File: config.mk
export PLATFORM = asap7
export DESIGN_NAME = pipe_stage_reg_flat
export DESIGN_NICKNAME = d
export VERILOG_FILES = /design/src/rtl/pipe_stage_reg_if.sv /design/src/rtl/pipe_stage_reg.sv /design/src/flat_wrapper.sv
export SDC_FILE = /design/constraint.sdc
export NUM_CORES = 1
export LEC_CHECK = 0
export ABC_AREA = 1
export BUFFER_PORTS_ARGS = -buffer_cell BUFx3_ASAP7_75t_R
export CORE_UTILIZATION = 47
export CORNER = BC
export DETAILED_ROUTE_END_ITERATION = 10
export MAX_ROUTING_LAYER = M5
export PLACE_DENSITY = 0.78
export SYNTH_ARGS = -nofsm -noshare
export SYNTH_HDL_FRONTEND = slang
export SYNTH_SLANG_ARGS = --single-unit
File: constraint.sdc
# times in ps, capacitances in fF
create_clock -name clk -period 200 [get_ports clk]
set_input_delay 0 -clock clk [delete_from_list [all_inputs] [get_ports clk]]
set_output_delay 0 -clock clk [all_outputs]
set_load 5 [all_outputs]
File: src/rtl/pipe_stage_reg_if.sv
// Handshake bundle for pipe_stage_reg: upstream offer/accept and downstream present/accept.
// master = environment driving the stage, slave = the stage itself.
interface pipe_stage_reg_if #(
  parameter int DATA_W = 32,
  parameter int CTRL_W = 16
);
  logic              in_valid;
  logic              in_ready;
  logic [DATA_W-1:0] in_data;
  logic [CTRL_W-1:0] in_ctrl;
  logic              out_valid;
  logic              out_ready;
  logic [DATA_W-1:0] out_data;
  logic [CTRL_W-1:0] out_ctrl;

  modport master (
    output in_valid, in_data, in_ctrl, out_ready,
    input  in_ready, out_valid, out_data, out_ctrl
  );

  modport slave (
    input  in_valid, in_data, in_ctrl, out_ready,
    output in_ready, out_valid, out_data, out_ctrl
  );
endinterface

File: src/rtl/pipe_stage_reg.sv
// Elastic pipeline register with flush-to-bubble, cleared ctrl field and saturating stall counter.
// Define RV_PIPE_SKID_EN for the two-entry skid buffer with registered in_ready.
module pipe_stage_reg #(
  parameter int DATA_W      = 32,
  parameter int CTRL_W      = 16,
  parameter int STALL_CNT_W = 16
) (
  input  logic                   clk,
  input  logic                   reset,
  input  logic                   flush,
  input  logic                   clr_stats,
  pipe_stage_reg_if.slave        bus,
  output logic [1:0]             occupancy,
  output logic [STALL_CNT_W-1:0] stall_cnt
);

  // Encoding equals the number of held entries so occupancy is the state register.
  typedef enum logic [1:0] {EMPTY = 2'd0, ONE = 2'd1, TWO = 2'd2} state_e;

  state_e            state_q;
  logic [DATA_W-1:0] data_q;
  logic [CTRL_W-1:0] ctrl_q;
  logic              out_valid;
  logic              in_ready;
  logic              in_fire;
  logic              out_fire;

  assign out_valid = (state_q != EMPTY);
  assign in_fire   = bus.in_valid & in_ready;
  assign out_fire  = out_valid & bus.out_ready;

`ifdef RV_PIPE_SKID_EN
  logic [DATA_W-1:0] skid_data_q;
  logic [CTRL_W-1:0] skid_ctrl_q;
  logic              in_ready_q;

  assign in_ready = in_ready_q;

  always_ff @(posedge clk or posedge reset) begin
    if (reset) begin
      state_q     <= EMPTY;
      data_q      <= '0;
      ctrl_q      <= '0;
      skid_data_q <= '0;
      skid_ctrl_q <= '0;
      in_ready_q  <= 1'b1;
    end else if (flush) begin
      // Data is kept for debug; only validity and ctrl are dropped.
      state_q    <= EMPTY;
      ctrl_q     <= '0;
      in_ready_q <= 1'b1;
    end else begin
      case (state_q)
        EMPTY: if (in_fire) begin
          state_q <= ONE;
          data_q  <= bus.in_data;
          ctrl_q  <= bus.in_ctrl;
        end
        ONE: begin
          if (in_fire && out_fire) begin
            data_q <= bus.in_data;
            ctrl_q <= bus.in_ctrl;
          end else if (in_fire) begin
            state_q     <= TWO;
            skid_data_q <= bus.in_data;
            skid_ctrl_q <= bus.in_ctrl;
            in_ready_q  <= 1'b0;
          end else if (out_fire) begin
            state_q <= EMPTY;
            ctrl_q  <= '0;
          end
        end
        TWO: if (out_fire) begin
          state_q    <= ONE;
          data_q     <= skid_data_q;
          ctrl_q     <= skid_ctrl_q;
          in_ready_q <= 1'b1;
        end
        default: begin
          state_q    <= EMPTY;
          ctrl_q     <= '0;
          in_ready_q <= 1'b1;
        end
      endcase
    end
  end
`else
  // Pass-through accept: a full stage takes a new entry in the cycle it hands one off.
  assign in_ready = ~out_valid | bus.out_ready;

  always_ff @(posedge clk or posedge reset) begin
    if (reset) begin
      state_q <= EMPTY;
      data_q  <= '0;
      ctrl_q  <= '0;
    end else if (flush) begin
      state_q <= EMPTY;
      ctrl_q  <= '0;
    end else begin
      case (state_q)
        EMPTY: if (in_fire) begin
          state_q <= ONE;
          data_q  <= bus.in_data;
          ctrl_q  <= bus.in_ctrl;
        end
        ONE: begin
          if (in_fire) begin
            data_q <= bus.in_data;
            ctrl_q <= bus.in_ctrl;
          end else if (out_fire) begin
            state_q <= EMPTY;
            ctrl_q  <= '0;
          end
        end
        default: begin
          state_q <= EMPTY;
          ctrl_q  <= '0;
        end
      endcase
    end
  end
`endif

  logic [STALL_CNT_W-1:0] stall_q;
  logic [STALL_CNT_W-1:0] stall_d;

  always_comb begin
    stall_d = stall_q;
    if (clr_stats)
      stall_d = '0;
    else if (out_valid && !bus.out_ready && !(&stall_q))
      stall_d = stall_q + STALL_CNT_W'(1);
  end

  always_ff @(posedge clk or posedge reset) begin
    if (reset) stall_q <= '0;
    else       stall_q <= stall_d;
  end

  assign bus.in_ready  = in_ready;
  assign bus.out_valid = out_valid;
  assign bus.out_data  = data_q;
  assign bus.out_ctrl  = ctrl_q;
  assign occupancy     = state_q;
  assign stall_cnt     = stall_q;

endmodule

File: src/flat_wrapper.sv
// flat-port wrapper written by rule: the top's interface ports become plain ports
module pipe_stage_reg_flat 
#(
  parameter int DATA_W      = 32,
  parameter int CTRL_W      = 16,
  parameter int STALL_CNT_W = 16
)
  (clk, reset, flush, clr_stats, occupancy, stall_cnt, bus_in_valid, bus_in_data, bus_in_ctrl, bus_out_ready, bus_in_ready, bus_out_valid, bus_out_data, bus_out_ctrl);
  pipe_stage_reg_if #(.DATA_W(DATA_W), .CTRL_W(CTRL_W)) bus_i ();
  input  logic clk;
  input  logic reset;
  input  logic flush;
  input  logic clr_stats;
  output logic [1:0] occupancy;
  output logic [STALL_CNT_W-1:0] stall_cnt;
  input wire logic [$bits(bus_i.in_valid)-1:0] bus_in_valid;
  input wire logic [$bits(bus_i.in_data)-1:0] bus_in_data;
  input wire logic [$bits(bus_i.in_ctrl)-1:0] bus_in_ctrl;
  input wire logic [$bits(bus_i.out_ready)-1:0] bus_out_ready;
  output wire logic [$bits(bus_i.in_ready)-1:0] bus_in_ready;
  output wire logic [$bits(bus_i.out_valid)-1:0] bus_out_valid;
  output wire logic [$bits(bus_i.out_data)-1:0] bus_out_data;
  output wire logic [$bits(bus_i.out_ctrl)-1:0] bus_out_ctrl;
  assign bus_i.in_valid = bus_in_valid;
  assign bus_i.in_data = bus_in_data;
  assign bus_i.in_ctrl = bus_in_ctrl;
  assign bus_i.out_ready = bus_out_ready;
  assign bus_in_ready = bus_i.in_ready;
  assign bus_out_valid = bus_i.out_valid;
  assign bus_out_data = bus_i.out_data;
  assign bus_out_ctrl = bus_i.out_ctrl;
  pipe_stage_reg #(.DATA_W(DATA_W), .CTRL_W(CTRL_W), .STALL_CNT_W(STALL_CNT_W)) u_core (.clk(clk), .reset(reset), .flush(flush), .clr_stats(clr_stats), .bus(bus_i), .occupancy(occupancy), .stall_cnt(stall_cnt));
endmodule
File: asap7_excerpts/config.mk
# From asap7/config.mk (excerpt)
# A value set with ?= is a default, which the design's own settings replace.
export DONT_USE_CELLS          = *x1p*_ASAP7* *xp*_ASAP7*
export DONT_USE_CELLS          += SDF* ICG*
export PLACE_DENSITY ?= 0.60
export MIN_ROUTING_LAYER       ?= M2
export MIN_CLK_ROUTING_LAYER   ?= M4
export MAX_ROUTING_LAYER       ?= M7
File: asap7_excerpts/tech.lef
# From asap7/lef/asap7_tech_1x_201209.lef (excerpt)
LAYER M2
  TYPE ROUTING ;
  DIRECTION HORIZONTAL ;
  WIDTH 0.018 ;
  PITCH 0.045 0.036 ;
END M2
LAYER M3
  TYPE ROUTING ;
  DIRECTION VERTICAL ;
  PITCH 0.036 ;
  WIDTH 0.018 ;
END M3
LAYER M4
  TYPE ROUTING ;
  DIRECTION HORIZONTAL ;
  PITCH 0.048 ;
  WIDTH 0.024 ;
END M4
LAYER M5
  TYPE ROUTING ;
  DIRECTION VERTICAL ;
  PITCH 0.048 ;
  WIDTH 0.024 ;
END M5
LAYER M6
  TYPE ROUTING ;
  DIRECTION HORIZONTAL ;
  PITCH 0.064 ;
  WIDTH 0.032 ;
END M6
LAYER M7
  TYPE ROUTING ;
  DIRECTION VERTICAL ;
  PITCH 0.064 ;
  WIDTH 0.032 ;
  TYPE ROUTING ;
  DIRECTION VERTICAL ;
END M7
# From asap7/lef/asap7sc7p5t_28_R_1x_220121a.lef (excerpt)
SITE asap7sc7p5t
  CLASS CORE ;
  SIZE 0.054 BY 0.270 ;
END asap7sc7p5t
File: asap7_excerpts/setRC.tcl
# From asap7/setRC.tcl (excerpt)
# Resistance in kohm and capacitance in fF, per um of wire. Final timing uses extracted values instead.
set_layer_rc -layer M2 -resistance 4.62311E-02 -capacitance 1.84542E-01
set_layer_rc -layer M3 -resistance 3.63251E-02 -capacitance 1.53955E-01
set_layer_rc -layer M4 -resistance 2.03083E-02 -capacitance 1.89434E-01
set_layer_rc -layer M5 -resistance 1.93005E-02 -capacitance 1.71593E-01
set_layer_rc -layer M6 -resistance 1.18619E-02 -capacitance 1.76146E-01
set_layer_rc -layer M7 -resistance 1.25311E-02 -capacitance 1.47030E-01
set_wire_rc -signal -resistance 3.23151E-02 -capacitance 1.73323E-01
set_wire_rc -clock -resistance 5.13971E-02 -capacitance 1.44549E-01
File: asap7_excerpts/cells.lib
/* Excerpt of the cell library that the flow read, with its values unchanged. It holds, for a
   selection of cell families, the type with the most total area after synthesis (run 1). Some cells
   of the worst setup path after synthesis (run 1) are included. Delay tables are given for some
   arcs of that path, cut to the rows and columns near its slews and loads. Units and nominal
   conditions, the same in each file, are given once. Everything else is left out. */
/* asap7/lib/NLDM/asap7sc7p5t_AO_RVT_FF_nldm_211120.lib.gz */
library (asap7sc7p5t_AO_RVT_FF_nldm_211120) {
  delay_model : table_lookup;
  capacitive_load_unit (1,ff);
  leakage_power_unit : "1pW";
  time_unit : "1ps";
  voltage_unit : "1V";
  nom_temperature : 0;
  nom_voltage : 0.77;
  operating_conditions (PVT_0P77V_0C) {
    process : 1;
    temperature : 0;
    voltage : 0.77;
  }
  lu_table_template (delay_template_7x7_x1) {
    variable_1 : input_net_transition;
    variable_2 : total_output_net_capacitance;
  }
  cell (AO21x1_ASAP7_75t_R) {
    area : 0.08748;
    leakage_power () {
      value : 82.0151;
    }
    pin (Y) {
      direction : output;
      function : "(A1 * A2) + (B)";
    }
    pin (A1) {
      direction : input;
      capacitance : 0.620008;
      rise_capacitance : 0.620008;
      fall_capacitance : 0.611597;
    }
    pin (A2) {
      direction : input;
      capacitance : 0.634173;
      rise_capacitance : 0.634173;
      fall_capacitance : 0.634001;
    }
    pin (B) {
      direction : input;
      capacitance : 0.634463;
      rise_capacitance : 0.626818;
      fall_capacitance : 0.634463;
    }
  }
  cell (AOI21x1_ASAP7_75t_R) {
    area : 0.11664;
    pin (Y) {
      direction : output;
      function : "(!A1 * !B) + (!A2 * !B)";
      timing () {
        related_pin : "A2";
        timing_sense : negative_unate;
        timing_type : combinational;
        cell_fall (delay_template_7x7_x1) {
          index_1 ("5, 10, 20, 40");
          index_2 ("5.76, 11.52, 23.04");
          values ( \
            "16.2292, 27.7124, 50.6482", \
            "17.2284, 28.7081, 51.6415", \
            "19.2672, 30.7599, 53.7138", \
            "22.8223, 34.6304, 57.8211" \
          );
        }
      }
    }
    pin (A1) {
      direction : input;
      capacitance : 1.23979;
      rise_capacitance : 1.22328;
      fall_capacitance : 1.23979;
    }
    pin (A2) {
      direction : input;
      capacitance : 1.08977;
      rise_capacitance : 1.08884;
      fall_capacitance : 1.08977;
    }
    pin (B) {
      direction : input;
      capacitance : 1.24162;
      rise_capacitance : 1.24162;
      fall_capacitance : 1.23913;
    }
  }
}
/* asap7/lib/NLDM/asap7sc7p5t_INVBUF_RVT_FF_nldm_220122.lib.gz */
library (asap7sc7p5t_INVBUF_RVT_FF_nldm_211120) {
  lu_table_template (delay_template_7x7_x1) {
    variable_1 : input_net_transition;
    variable_2 : total_output_net_capacitance;
  }
  cell (BUFx12f_ASAP7_75t_R) {
    area : 0.26244;
    pin (Y) {
      direction : output;
      function : "A";
      timing () {
        related_pin : "A";
        timing_sense : positive_unate;
        timing_type : combinational;
        cell_fall (delay_template_7x7_x1) {
          index_1 ("20, 40, 80, 160");
          index_2 ("11.52, 23.04, 46.08");
          values ( \
            "18.6264, 21.5805, 26.7748", \
            "23.0763, 26.1282, 31.413", \
            "29.3252, 32.5475, 37.9913", \
            "38.1467, 41.6004, 47.2449" \
          );
        }
      }
    }
    pin (A) {
      direction : input;
      capacitance : 2.60175;
      rise_capacitance : 2.60175;
      fall_capacitance : 2.59691;
    }
  }
  cell (INVx1_ASAP7_75t_R) {
    area : 0.04374;
    leakage_power () {
      value : 32.6162;
    }
    pin (Y) {
      direction : output;
      function : "!A";
    }
    pin (A) {
      direction : input;
      capacitance : 0.683716;
      rise_capacitance : 0.683678;
      fall_capacitance : 0.683716;
    }
  }
}
/* asap7/lib/NLDM/asap7sc7p5t_OA_RVT_FF_nldm_211120.lib.gz */
library (asap7sc7p5t_OA_RVT_FF_nldm_211120) {
  lu_table_template (delay_template_7x7_x1) {
    variable_1 : input_net_transition;
    variable_2 : total_output_net_capacitance;
  }
  cell (OAI21x1_ASAP7_75t_R) {
    area : 0.11664;
    pin (Y) {
      direction : output;
      function : "(!A1 * !A2) + (!B)";
      timing () {
        related_pin : "A1";
        timing_sense : negative_unate;
        timing_type : combinational;
        cell_rise (delay_template_7x7_x1) {
          index_1 ("5, 10, 20");
          index_2 ("0.72, 1.44, 2.88");
          values ( \
            "7.6241, 9.54004, 13.247", \
            "9.12952, 11.0154, 14.7337", \
            "11.6419, 13.9745, 17.9575" \
          );
        }
      }
    }
    pin (A1) {
      direction : input;
      capacitance : 1.23921;
      rise_capacitance : 1.23921;
      fall_capacitance : 1.22492;
    }
    pin (A2) {
      direction : input;
      capacitance : 1.07892;
      rise_capacitance : 1.07761;
      fall_capacitance : 1.07892;
    }
    pin (B) {
      direction : input;
      capacitance : 1.37889;
      rise_capacitance : 1.37827;
      fall_capacitance : 1.37889;
    }
  }
}
/* asap7/lib/NLDM/asap7sc7p5t_SIMPLE_RVT_FF_nldm_211120.lib.gz */
library (asap7sc7p5t_SIMPLE_RVT_FF_nldm_250407) {
  lu_table_template (delay_template_7x7) {
    variable_1 : input_net_transition;
    variable_2 : total_output_net_capacitance;
  }
  cell (NAND2x1_ASAP7_75t_R) {
    area : 0.08748;
    cell_leakage_power : 73.0228;
    leakage_power () {
      value : 73.0228;
    }
    pin (Y) {
      direction : output;
      function : "(!A) + (!B)";
    }
    pin (A) {
      direction : input;
      capacitance : 1.07898;
      rise_capacitance : 1.07898;
      fall_capacitance : 1.04531;
    }
    pin (B) {
      direction : input;
      capacitance : 1.08055;
      rise_capacitance : 1.07894;
      fall_capacitance : 1.08055;
    }
  }
  cell (NAND2x2_ASAP7_75t_R) {
    area : 0.1458;
    pin (Y) {
      direction : output;
      function : "(!A) + (!B)";
      timing () {
        related_pin : "A";
        timing_sense : negative_unate;
        timing_type : combinational;
        cell_rise (delay_template_7x7) {
          index_1 ("20, 40, 80");
          index_2 ("1.44, 2.88, 5.76");
          values ( \
            "12.2252, 14.6549, 18.7669", \
            "16.3774, 19.5022, 24.8643", \
            "22.4811, 26.5498, 33.5988" \
          );
        }
      }
    }
    pin (A) {
      direction : input;
      capacitance : 2.09909;
      rise_capacitance : 2.09909;
      fall_capacitance : 2.03619;
    }
    pin (B) {
      direction : input;
      capacitance : 2.22176;
      rise_capacitance : 2.21795;
      fall_capacitance : 2.22176;
    }
  }
  cell (NOR2x1_ASAP7_75t_R) {
    area : 0.08748;
    cell_leakage_power : 45.8729;
    leakage_power () {
      value : 45.8729;
    }
    pin (Y) {
      direction : output;
      function : "(!A * !B)";
    }
    pin (A) {
      direction : input;
      capacitance : 1.08944;
      rise_capacitance : 1.05275;
      fall_capacitance : 1.08944;
    }
    pin (B) {
      direction : input;
      capacitance : 1.10419;
      rise_capacitance : 1.10419;
      fall_capacitance : 1.10223;
    }
  }
  cell (NOR2x2_ASAP7_75t_R) {
    area : 0.1458;
    pin (Y) {
      direction : output;
      function : "(!A * !B)";
      timing () {
        related_pin : "A";
        timing_sense : negative_unate;
        timing_type : combinational;
        cell_fall (delay_template_7x7) {
          index_1 ("20, 40, 80");
          index_2 ("5.76, 11.52, 23.04");
          values ( \
            "16.8879, 23.7455, 37.2477", \
            "21.8272, 29.9906, 43.7167", \
            "28.4557, 39.1611, 55.9979" \
          );
        }
      }
    }
    pin (A) {
      direction : input;
      capacitance : 2.10831;
      rise_capacitance : 2.03878;
      fall_capacitance : 2.10831;
    }
    pin (B) {
      direction : input;
      capacitance : 2.22658;
      rise_capacitance : 2.22658;
      fall_capacitance : 2.22236;
    }
  }
}
/* asap7/lib/NLDM/asap7sc7p5t_SEQ_RVT_FF_nldm_220123.lib */
library (asap7sc7p5t_SEQ_RVT_FF_nldm_220123) {
  cell (DFFASRHQNx1_ASAP7_75t_R) {
    area : 0.37908;
    leakage_power () {
      value : 190.671;
    }
    pin (QN) {
      direction : output;
      function : "IQN";
    }
    pin (CLK) {
      direction : input;
      capacitance : 0.503152;
      rise_capacitance : 0.503152;
      fall_capacitance : 0.502958;
    }
    pin (D) {
      direction : input;
      capacitance : 0.623429;
      rise_capacitance : 0.623429;
      fall_capacitance : 0.620511;
    }
    pin (RESETN) {
      direction : input;
      capacitance : 0.802909;
      rise_capacitance : 0.802909;
      fall_capacitance : 0.800303;
    }
    pin (SETN) {
      direction : input;
      capacitance : 1.16446;
      rise_capacitance : 1.16211;
      fall_capacitance : 1.16446;
    }
    ff (IQN,IQNN) {
      clear : "!SETN";
      clocked_on : "CLK";
      next_state : "!D";
      preset : "!RESETN";
    }
  }
}
Word level (Yosys, flattened, before mapping)
Cells that the tools add are included.

$add $sub $neg: 1. Reduce and logical (&&, ||, !) cells: 12. Muxes and demuxes: 12. Bitwise gates (word level): 5. Equality and inequality tests: 5.

Operators with widths (number): $mux W16 (6); $pmux W16 S2 (1); $add A16 B1 Y16 const B (1); $reduce_and A16 Y1 (1); $mux W2 (4); $ne A3 B2 Y1 const B (2); $reduce_and A3 Y1 (2); $ne A4 B2 Y1 const B (1); $pmux W2 S2 (1); $reduce_bool A2 Y1 (2); $ne A3 B3 Y1 const B (1); $and A1 B1 Y1 (2); $eq A2 B1 Y1 const B (1); $logic_and A1 B1 Y1 (2); $logic_not A1 Y1 (2); $logic_not A2 Y1 (1); $not A1 Y1 (2); $reduce_and A2 Y1 (1); $reduce_or A2 Y1 (1); $or A1 B1 Y1 (1).

Word-level logic and storage cells: 39. Output and inout port bits: 68. Bits in registers: 66. Input bits: 54.

Longest topological paths before layout
Gate-level depths: netlist (run 1).

Depth after elaboration: 7. Gate-level depth with buffers: 8.

Least setup slack after synthesis (run 1)
OpenSTA, ideal clock, no wires.

Kind: flip-flop to flip-flop. Start point: reg u_core.stall_q[1] (netlist: u_core.stall_cnt[1]). End point: reg u_core.stall_q[10] (netlist: u_core.stall_cnt[10]). Required time: 184.9 ps. Cell stages (with the launch flop): 8. Slack: 1.8 ps. Period minus slack after synthesis: 198.2 ps. Library setup time: 15.1 ps. Arrival time: 183.1 ps. Path through: DFFASRHQNx1 > NOR2x2 > NAND2x2 > NOR2x2 > NAND2x2 > AOI21x1 > BUFx12f > OAI21x1.

Cells in the longest elaborated chain, start to end: 4. Elaborated cells between the ends (all ways): 7. Those cells by class: add/sub: 1; mux: 2; reduce/logical: 4.

Ends and longest elaborated chain: from (decl) (line pipe_stage_reg.sv:124) `logic [STALL_CNT_W-1:0] stall_q;`; from (signal assigned) (line pipe_stage_reg.sv:137) `else stall_q <= stall_d;`; branches (longest 4 deep; another with $add A16 B1 Y16).

Parallel ways; which one is timed is not known. The select of a mux whose other input is x is not followed. A chain may end at the register's enable or synchronous reset.

Worst setup path in the final report (run 1)
Start point: reg u_core.state_q[0] (netlist: u_core.occupancy[0]). End point: reg u_core.data_q[21] (netlist: u_core.bus.out_data[21]).

Cells in the longest elaborated chain, start to end: 5. Elaborated cells between the ends (all ways): 8. Those cells by class: eq/ne: 1; bitwise: 3; reduce/logical: 4.

Ends and longest elaborated chain: from (decl) (line pipe_stage_reg.sv:20) `state_e state_q;`; from (signal assigned) (line pipe_stage_reg.sv:93) `state_q <= EMPTY;`; from (signal assigned) (line pipe_stage_reg.sv:97) `state_q <= EMPTY;`; from (signal assigned) (line pipe_stage_reg.sv:102) `state_q <= ONE;`; $reduce_bool A2 Y1 (line pipe_stage_reg.sv:28) `assign out_valid = (state_q != EMPTY);`; $not A1 Y1 (line pipe_stage_reg.sv:89) `assign in_ready = ~out_valid | bus.out_ready;`; $or A1 B1 Y1 (line pipe_stage_reg.sv:89); $and A1 B1 Y1 (line pipe_stage_reg.sv:29) `assign in_fire = bus.in_valid & in_ready;`; $reduce_and A3 Y1 (no line) (*); to (signal assigned) (line pipe_stage_reg.sv:103) `data_q <= bus.in_data;`; to (signal assigned) (line pipe_stage_reg.sv:108) `data_q <= bus.in_data;`; to (decl) (line pipe_stage_reg.sv:21) `logic [DATA_W-1:0] data_q;`.

Mark *: on every way between the ends. The rest lies on a longest branch, timed or not.

The excerpt's cells in the synthesized netlist (run 1)
Cells by type: DFFASRHQNx1 (number 65, area 24.640 sq um); NOR2x1 (number 58, area 5.074 sq um); INVx1 (number 75, area 3.280 sq um); AO21x1 (number 36, area 3.149 sq um); NAND2x1 (number 29, area 2.537 sq um); OAI21x1 (number 14, area 1.633 sq um); AOI21x1 (number 10, area 1.166 sq um); NAND2x2 (number 5, area 0.729 sq um); NOR2x2 (number 4, area 0.583 sq um); BUFx12f (number 1, area 0.262 sq um); other types (14) (number 48, area 4.986 sq um); total (number 345, area 48.041 sq um).

Cell delays on the worst setup path before layout (run 1)
OpenSTA, ideal clock, no wires.

Kind: flip-flop to flip-flop. Launch clock arrival: 0.0 ps.

Arcs: DFFASRHQNx1 (pins CLK to QN, transitions rise to rise, input transition 0.0 ps, load 5.23 fF, arc delay 52.7 ps, arrival at the output 52.7 ps); NOR2x2 (pins B to Y, transitions rise to fall, input transition 40.8 ps, load 4.35 fF, arc delay 17.6 ps, arrival at the output 70.2 ps); NAND2x2 (pins A to Y, transitions fall to rise, input transition 20.5 ps, load 5.17 fF, arc delay 18.1 ps, arrival at the output 88.3 ps); NOR2x2 (pins A to Y, transitions rise to fall, input transition 22.8 ps, load 7.64 fF, arc delay 19.9 ps, arrival at the output 108.2 ps); NAND2x2 (pins A to Y, transitions fall to rise, input transition 25.8 ps, load 1.71 fF, arc delay 13.9 ps, arrival at the output 122.1 ps); AOI21x1 (pins A2 to Y, transitions rise to fall, input transition 14.7 ps, load 9.76 fF, arc delay 26.2 ps, arrival at the output 148.3 ps); BUFx12f (pins A to Y, transitions fall to fall, input transition 50.6 ps, load 14.24 fF, arc delay 25.5 ps, arrival at the output 173.7 ps); OAI21x1 (pins A1 to Y, transitions fall to rise, input transition 12.1 ps, load 0.62 fF, arc delay 9.4 ps, arrival at the output 183.1 ps).

Arrival time: 183.1 ps. Required time: 184.9 ps. Slack: 1.8 ps.

==> impl_metrics.env, run 1 <==
export IMPL_num_vias=4650
export IMPL_final_area_um2=81.0
export IMPL_die_x_um=12.1
export IMPL_ff2ff_path_depth=8
export IMPL_initial_core_util_pct=47.9
export IMPL_routabilityCongestion=0.609
export IMPL_grt_busiest_layer="M3"
export IMPL_drv_slew=0
export IMPL_synth_area_leaders="DFFASRHQNx1 (51%), NOR2x1 (11%), INVx1 (6.8%)"
export IMPL_placed_area_um2=63.9
export IMPL_crit_required_ps=235
export IMPL_drt_pre_antenna_iters=4
export IMPL_fin_hold_ws_ps=0.932
export IMPL_coreArea_um2=100
export IMPL_drt_iter0_markers=104
export IMPL_worst_slew_margin_rel_pct=75.7
export IMPL_ys_ff_latch=65
export IMPL_vias_per_cell=5.60
export IMPL_seq_area_um2=24.6
export IMPL_synth_top_area_share_pct=51.3
export IMPL_wire_per_inst_um=1.69
export IMPL_hold_class="in -> reg"
export IMPL_synthArstFlopShare_pct=100
export IMPL_min_period_ps=195
export IMPL_use_m3_pct=21.4
export IMPL_finalPower_w=0.00129
export IMPL_clock_sinks=65
export IMPL_yosysWarnings=1
export IMPL_io_buffers=120
export IMPL_cp_end_kind="flip-flop"
export IMPL_final_antenna_net_count=0
export IMPL_hold_viol_final=0
export IMPL_first_global_vias=4197
export IMPL_gr_usage_m4_pct=2.78
export IMPL_tritoncts="built"
export IMPL_fin_crit_sh_pct=97.6
export IMPL_arrival_ps=230
export IMPL_grt_pass1_wl_um=1920
export IMPL_min_from="bus_in_valid"
export IMPL_whs_path_depth=5
export IMPL_max_freq_ghz=5.12
export IMPL_synthCells=345
export IMPL_area_delta_synth_final_pct=68.6
export IMPL_p_leak_nw=40.7
export IMPL_dieArea_um2=147
export IMPL_num_rows=37
export IMPL_wl_um=1400
export IMPL_hold_end="u_core.occupancy[0]"
export IMPL_die_h_um=12.1
export IMPL_drive_gt1_share_pct=50.6
export IMPL_worst_ir_drop_vdd_mv=6.60
export IMPL_clk_pin_slew_ps=28
export IMPL_multi_input_area_um2=18.8
export IMPL_root_buffer="BUFx2"
export IMPL_rr_startpoint="u_core.occupancy[0]"
export IMPL_critPathMaxFanout=33
export IMPL_drc=0
export IMPL_use_m2_pct=19.7
export IMPL_dp_hpwl_um=789
export IMPL_worst_slack_ps=4.87
export IMPL_io_pins=122
export IMPL_synthFlopType="DFFASRHQNx1"
export IMPL_placed_cells=605
export IMPL_clockBufferDepth=2
export IMPL_cts_buffers_inserted=9
export IMPL_htree_num_levels=3
export IMPL_maxCapViolations=0
export IMPL_grt_ovfl_total=0
export IMPL_ys_types=24
export IMPL_gr_usage_all_layers_pct=13.2
export IMPL_setup_viol=0
export IMPL_ys_seq_area_share_pct=51.3
export IMPL_worst_setup_path_type="reg -> reg"
export IMPL_syn_area_um2=48.0
export IMPL_r2r_end="u_core.bus.out_data[21]"
export IMPL_fin_skew_ps=4.88
export IMPL_powerDensity_nw_per_um2=15900
export IMPL_cp_start_kind="flip-flop"
export IMPL_worstMarginPinSlew_ps=77.6
export IMPL_layout_cells_non_filler=831
export IMPL_grt_max_degree=35
export IMPL_reg2reg_slack_ps=5
export IMPL_fill_cells=399
export IMPL_status="completed"
export IMPL_layout_nets=806
export IMPL_postSynthAreaPerCell_um2=0.139
export IMPL_clk_latency_ps=48
export IMPL_diodes=0
export IMPL_synth_top_area_cell="DFFASRHQNx1"
export IMPL_post_place_ws_ps=3.67
-- final cells by class --
class	count	share of cell area (%)
Timing Repair Buffer	345	33.7
Sequential cell	65	30.4
Multi-Input combinational cell	188	23.3
Inverter	77	4.21
Tie cell	66	3.56
Tap cell	74	2.66
Clock buffer	12	1.67
Clock inverter	4	0.450
-- power by group --
part           switching [W]  total, W  internal [W]  leakage, nW
clock               0.000199  0.000375      0.000176         1.35
sequential         0.0000373  0.000440      0.000402         7.08
combinational       0.000235  0.000472      0.000237         32.3
-- per-layer routing --
| layer | wire length (um) | up-vias |
|---|---|---|
| M7 | 0 | - |
| M4 | 98 | 93 |
| M6 | 0 | 0 |
| M3 | 775 | 295 |
| M5 | 90 | 0 |
| M1 | - | 1798 |
| M2 | 439 | 2464 |
-- sequential cells by signal, summed over array words and instances, names as in the netlist --
signal               cells
u_core.bus.out_ctrl     16
u_core.bus.out_data     32
u_core.occupancy         1
u_core.stall_cnt        16
-- cell usage after synthesis, drive strengths merged, types with 2 or more instances --
| master | count |
|---|---|
| INV | 77 |
| DFFASRHQN | 65 |
| NOR2 | 62 |
| AO21 | 36 |
| NAND2 | 34 |
| AO22 | 16 |
| OAI21 | 14 |
| BUF | 13 |
| AOI21 | 10 |
| AND2 | 3 |
| AND3 | 3 |
| OR3 | 3 |
| XOR2 | 2 |
-- through the flow --
stage | util (%) | setup TNS (ps)
global route | 80.7 | -0.984
CTS | 74.6 | 0
global placement | 63.6 | 0
floorplan | - | 0
finish | 80.7 | 0
detailed placement | 63.6 | 0
-- timing repair --
item	CTS	global route
hold buffers	126	82
pin swaps	0	0
endpoints found under the setup margin	6	10
cloned	0	0
setup buffers	1	1
gates resized for setup	0	2
endpoints found under the hold margin	97	97
-- worst max-delay path by stage --
stage | to | start | slack (ps)
2_1_floorplan | u_core.stall_cnt[10] | u_core.stall_cnt[1] | 2
3_3_place_gp | u_core.stall_cnt[12] | u_core.stall_cnt[0] | 7
3_5_place_dp | u_core.stall_cnt[12] | u_core.stall_cnt[0] | 4
4_1_cts | u_core.stall_cnt[12] | u_core.stall_cnt[0] | 5
5_1_grt | u_core.bus.out_data[21] | u_core.occupancy[0] | -1
6_report | u_core.bus.out_data[21] | u_core.occupancy[0] | 5
-- kinds of logic (layout without fill, tap and decap cells) --
| kind of cell | Yosys count | count (layout) | synth area share [%] |
|---|---|---|---|
| AOI/OAI and AO/OA | 79 | 79 | 17.7 |
| and+or+nand+nor | 107 | 107 | 20.7 |
| buffers and inverters | 90 | 438 | 9.44 |
| xor gates and xnor gates | 2 | 2 | 0.668 |
| DFF | 65 | 65 | 51.3 |
| other | 2 | 66 | 0.182 |
-- layout by cell type (no fill, tap or decap) --
cell,Yosys,routed
AND2x2,3,3
INVx3,0,1
OR2x2,1,1
BUFx12,0,3
AO22x1,16,16
BUFx6f,0,2
BUFx2,12,217
INVx2,2,3
NAND2x1,29,29
DFFASRHQNx1,65,65
BUFx4f,0,2
BUFx3,0,133
AND3x1,3,3
INVx5,0,2
NAND2x2,5,5
NAND3x1,1,1
AO21x1,36,36
INVx4,0,1
INVx1,75,74
OA211x2,1,1
NOR2x1,58,57
AOI21x1,10,10
XOR2x2,2,2
OA21x2,1,1
OAI21x1,14,14
OR3x1,3,3
AO31x2,1,1
TIELOx1,1,1
NOR2x2,4,5
TIEHIx1,1,65
-- worst max-delay path: stages (launching register included) --
cell and delay (ps):
DFFASRHQNx1 51, NOR2x1 15, INVx2 11, NAND2x1 16, NOR2x2 13, BUFx6f 22, NOR2x1 15, AO21x1 14
BUFx2 13
Power figures use the tool's default switching activity.
==> inputs of run 2 (changes only) <==
--- a/config.mk
+++ b/config.mk
@@ -12,6 +12,7 @@
 export DETAILED_ROUTE_END_ITERATION = 10
 export MAX_ROUTING_LAYER = M5
 export PLACE_DENSITY = 0.78
+export RECOVER_POWER = 100
 export SYNTH_ARGS = -nofsm -noshare
 export SYNTH_HDL_FRONTEND = slang
 export SYNTH_SLANG_ARGS = --single-unit
==> run 2 against run 1 <==
Non-clock buffer count did not move. Combinational power fell by 4.7%. First-iteration DRC count fell by 0.96%. Sequential share of layout area rose by 0.43 points. Global-route usage did not move. Flip-flop and latch count did not move. Die area did not move. Fmax rose by 0.54%. Register-to-register slack barely moved. Sequential power barely moved. Total power fell by 1.7%. Clock power barely moved. Critical path type unchanged. Largest cell class unchanged.
==> impl_metrics.env, run 2 (synthesized netlist as in run 1, its figures left out) <==
export IMPL_grt_max_degree=35
export IMPL_initial_core_util_pct=47.9
export IMPL_powerDensity_nw_per_um2=15800
export IMPL_die_h_um=12.1
export IMPL_diodes=0
export IMPL_worstMarginPinSlew_ps=142
export IMPL_worst_slew_margin_rel_pct=55.6
export IMPL_max_freq_ghz=5.15
export IMPL_m2_length_um=444
export IMPL_final_util_pct=79.6
export IMPL_cts_buffers_inserted=9
export IMPL_first_global_vias=4197
export IMPL_layout_nets=806
export IMPL_fill_cells=453
export IMPL_clk_latency_ps=48
export IMPL_setup_viol=0
export IMPL_tritoncts="built"
export IMPL_fin_skew_ps=4.48
export IMPL_grt_pass1_wl_um=1920
export IMPL_cp_end_kind="flip-flop"
export IMPL_worst_ir_drop_vdd_mv=6.49
export IMPL_drive_gt1_share_pct=50.3
export IMPL_io_pins=122
export IMPL_coreArea_um2=100
export IMPL_drc=0
export IMPL_final_common_cell="BUFx2"
export IMPL_cp_start_kind="flip-flop"
export IMPL_gr_usage_all_layers_pct=13.2
export IMPL_io_buffers=120
export IMPL_clk_pin_slew_ps=28
export IMPL_num_vias=4661
export IMPL_largest_reg_flops=32
export IMPL_setup_tns_ps=0
export IMPL_area_delta_synth_final_pct=66.2
export IMPL_worst_setup_path_type="reg -> reg"
export IMPL_status="completed"
export IMPL_min_period_ps=194
export IMPL_die_x_um=12.1
export IMPL_multi_input_area_um2=18.8
export IMPL_rsz0062_at_grt="false"
export IMPL_critPathMaxFanout=28
export IMPL_num_rows=37
export IMPL_vias_per_cell=5.61
export IMPL_hold_viol_final=0
export IMPL_wl_m4_um=97
export IMPL_maxCapViolations=0
export IMPL_routabilityCongestion=0.609
export IMPL_drt_iter0_markers=103
export IMPL_drv_slew=0
export IMPL_dp_hpwl_um=789
export IMPL_fin_crit_sh_pct=97.0
export IMPL_wire_per_inst_um=1.69
export IMPL_hold_class="in -> reg"
export IMPL_p_leak_nw=38.8
export IMPL_htree_num_levels=3
export IMPL_dieArea_um2=147
export IMPL_drt_pre_antenna_iters=4
export IMPL_most_common_layout_cells="BUFx2 (286), INVx1 (76), BUFx3 (66)"
export IMPL_grt_ovfl_total=0
export IMPL_root_buffer="BUFx2"
export IMPL_wl_um=1410
export IMPL_dr_wl_m3_um=775
export IMPL_clockBufferDepth=2
export IMPL_seq_area_um2=24.6
export IMPL_final_antenna_net_count=0
export IMPL_finalPower_w=0.00127
export IMPL_clock_sinks=65
export IMPL_arrival_ps=230
export IMPL_crit_required_ps=235
-- run 2: timing repair --
item,in CTS,in global routing
hold buffers,126,82
gates resized for setup,0,2
setup endpoints to repair,6,10
endpoints found under the hold margin,97,97
setup buffers,1,1
-- run 2: per-layer routing --
metal | global-route usage [%] | vias up | part of all wire, %
M3 | 21.4 | 316 | 55
M6 | - | 0 | 0
M5 | 5.73 | 0 | 6.3
M7 | - | - | 0
M4 | 2.78 | 93 | 6.9
M1 | - | 1798 | -
M2 | 19.7 | 2454 | 32
-- run 2: path summary, 6_finish.rpt --
check                                             start                      end  slack, ps  cells after the start
worst min-delay path                       bus_in_valid      u_core.occupancy[0]          1                      5
worst max-delay path                u_core.occupancy[0]   u_core.bus.out_ctrl[7]          6                      7
max in group asynchronous                         reset      u_core.stall_cnt[7]         61                      7
min in group asynchronous                         reset   u_core.bus.out_ctrl[8]         32                      6
worst min register to register  u_core.bus.out_ctrl[15]  u_core.bus.out_ctrl[15]         48                      2
worst max register to register      u_core.occupancy[0]   u_core.bus.out_ctrl[7]          6                      7
-- run 2: metrics by stage --
stage	hold WS [ps]	cell area (um^2)	worst slack, ps	instances
after global placement	13.8	63.9	7.34	605
after global routing	0.793	79.9	0.559	831
after CTS	-37.6	74.9	4.89	748
after floorplan	2.92	50.8	1.82	409
final	1.27	79.9	5.92	831
after detailed placement	14.0	63.9	3.67	605
-- run 2: layout make-up --
type,count,share of cell area (%)
clock buffers,12,1.70
clock inverters,4,0.456
inverters,77,4.24
multi-input cells,188,23.6
flip-flops and latches,65,30.9
well taps,74,2.70
tie cells,66,3.62
repair buffers,345,32.8
-- run 2: where the power goes --
part           switching (W)  internal (W)  leakage (nW)  total (W)
clock               0.000200      0.000176          1.35   0.000376
sequential         0.0000370      0.000402          7.08   0.000440
combinational       0.000233      0.000217          30.3   0.000450
total               0.000469      0.000796          38.8    0.00127
-- run 2: worst max-delay path, stage by stage (launching register included) --
cell and delay, ps:
DFFASRHQNx1 50, NOR2x1 16, INVx2 12, NAND2x1 13
NOR2x2 12, BUFx3 32, AO22x1 27, BUFx2 13
==> inputs of run 3 (changes only) <==
--- a/config.mk
+++ b/config.mk
@@ -11,7 +11,7 @@
 export CORNER = BC
 export DETAILED_ROUTE_END_ITERATION = 10
 export MAX_ROUTING_LAYER = M5
-export PLACE_DENSITY = 0.78
+export PLACE_DENSITY = 0.85
 export RECOVER_POWER = 100
 export SYNTH_ARGS = -nofsm -noshare
 export SYNTH_HDL_FRONTEND = slang
==> run 3 against run 2 <==
Flip-flop and latch count is the same. Global-route usage grew 0.43 points. Largest power group unchanged. Die area is the same.
==> impl_metrics.env, run 3 (synthesized netlist as in run 1, its figures left out) <==
export IMPL_worst_slew_margin_rel_pct=59.4
export IMPL_finalPower_w=0.00124
export IMPL_clock_sinks=65
export IMPL_switchingPower_w=0.000463
export IMPL_internal_power_w=0.000773
export IMPL_most_common_layout_cells="BUFx2 (282), INVx1 (76), DFFASRHQNx1 (65), TIEHIx1 (65), BUFx3 (63)"
export IMPL_fin_crit_sh_pct=99.2
export IMPL_p_leak_nw=38.2
export IMPL_coreArea_um2=100
export IMPL_die_x_um=12.1
export IMPL_seq_area_um2=24.6
export IMPL_maxCapViolations=0
export IMPL_cp_end_kind="flip-flop"
export IMPL_setup_tns_ps=0
export IMPL_die_h_um=12.1
export IMPL_fill_cells=471
export IMPL_clockBufferDepth=2
export IMPL_gr_usage_all_layers_pct=13.6
export IMPL_arrival_ps=232
export IMPL_hold_viol_final=0
export IMPL_largest_reg_flops=32
export IMPL_io_pins=122
export IMPL_status="completed"
export IMPL_drt_pre_antenna_iters=4
export IMPL_num_vias=4644
export IMPL_first_global_vias=4257
export IMPL_layout_nets=799
export IMPL_clk_pin_slew_ps=23
export IMPL_grt_pass1_wl_um=1970
export IMPL_htree_num_levels=3
export IMPL_seq_power_share_pct=35.6
export IMPL_crit_required_ps=234
export IMPL_power_frac_comb_pct=36.5
export IMPL_fin_skew_ps=4.24
export IMPL_setup_viol=0
export IMPL_num_rows=37
export IMPL_hold_class="in -> reg"
export IMPL_drive_gt1_share_pct=49.9
export IMPL_powerDensity_nw_per_um2=15600
export IMPL_cts_buffers_inserted=9
export IMPL_min_period_ps=198
export IMPL_drc=0
export IMPL_post_place_ws_ps=7.93
export IMPL_routabilityCongestion=0.627
export IMPL_grt_ovfl_total=0
export IMPL_dp_hpwl_um=808
export IMPL_reg2reg_slack_ps=2
export IMPL_fin_hold_ws_ps=2.76
export IMPL_wire_per_inst_um=1.82
export IMPL_grt_max_degree=39
export IMPL_final_antenna_net_count=0
export IMPL_worst_ir_drop_vdd_mv=7.46
export IMPL_max_freq_ghz=5.04
export IMPL_wl_um=1500
export IMPL_critPathMaxFanout=37
export IMPL_final_common_cell="BUFx2"
export IMPL_worst_slack_ps=1.54
export IMPL_final_util_pct=79.0
export IMPL_diodes=0
export IMPL_cp_start_kind="flip-flop"
export IMPL_worst_setup_path_type="reg -> reg"
export IMPL_clk_latency_ps=46
export IMPL_io_buffers=120
export IMPL_switching_share_pct=37.4
export IMPL_multi_input_area_um2=18.8
export IMPL_initial_core_util_pct=47.9
export IMPL_pwr_share_clk_pct=27.9
export IMPL_drv_slew=0
export IMPL_root_buffer="BUFx2"
export IMPL_worstMarginPinSlew_ps=130
export IMPL_drt_iter0_markers=100
export IMPL_area_delta_synth_final_pct=65.0
export IMPL_dieArea_um2=147
export IMPL_vias_per_cell=5.64
export IMPL_tritoncts="built"
==> run 3: changes by cell type in the layout (fill, tap and decap cells not counted) <==
cell and delta:
BUFx3 -3, BUFx2 -4, BUFx12 -2, BUFx10 +1, BUFx8 +2, INVx5 -1
==> run 3: metrics by stage <==
step / cells / cell area, um^2
after floorplan: 409 / 50.8
after global placement: 603 / 63.7
after detailed placement: 603 / 63.7
after CTS: 745 / 74.5
after global routing: 824 / 79.3
final: 824 / 79.3
==> run 3: power by group through the flow <==
stage | registers, W | logic [W] | clock network (W)
final | 0.000440 | 0.000452 | 0.000344
after global routing | 0.000442 | 0.000467 | 0.000357
after CTS | 0.000437 | 0.000421 | 0.000340
after detailed placement | 0.000446 | 0.000341 | 0
after global placement | 0.000446 | 0.000337 | 0
after floorplan | 0.000444 | 0.000219 | 0
==> run 3: worst paths after layout <==
check	from	endpoint	cells after the start
min reg2reg	u_core.stall_cnt[2]	u_core.stall_cnt[2]	2
max	u_core.occupancy[0]	u_core.bus.out_data[24]	8
min	bus_in_ctrl[9]	u_core.bus.out_ctrl[9]	5
max reg2reg	u_core.occupancy[0]	u_core.bus.out_data[24]	8
max in group asynchronous	reset	u_core.stall_cnt[9]	6
min in group asynchronous	reset	u_core.bus.out_ctrl[5]	6
==> run 3: timing repair <==
action / 4_1_cts / 5_1_grt
setup buffers: 0 / 1
gates resized for setup: 0 / 2
hold endpoints to repair: 92 / 89
endpoints found under the setup margin: 0 / 13
hold buffers: 126 / 78
==> run 3: layout make-up <==
| cell class | count | area share (%) |
|---|---|---|
| timing repair buffer | 338 | 32.5 |
| inverter | 77 | 4.27 |
| sequential | 65 | 31.1 |
| tap | 74 | 2.72 |
| clock buffer | 13 | 1.66 |
| tie | 66 | 3.64 |
| multi-input combinational | 188 | 23.8 |
| clock inverter | 3 | 0.331 |
==> run 3: layer usage <==
| metal | global-route usage, % | wire, um | vias up | share of wire, % |
|---|---|---|---|---|
| M5 | 5.03 | 89 | 0 | 5.9 |
| M7 | - | 0 | - | 0 |
| M2 | 19.5 | 434 | 2421 | 29 |
| M6 | - | 0 | 0 | 0 |
| M1 | - | - | 1784 | - |
| M3 | 23.7 | 863 | 339 | 58 |
| M4 | 2.57 | 112 | 100 | 7.5 |
==> run 3: worst max-delay path, stage by stage, from the launching register on <==
cell and delay, ps:
DFFASRHQNx1 50, NOR2x1 14, INVx2 11, NAND2x1 16
NOR2x2 13, BUFx10 23, NOR2x1 15, AO21x1 15
BUFx2 14
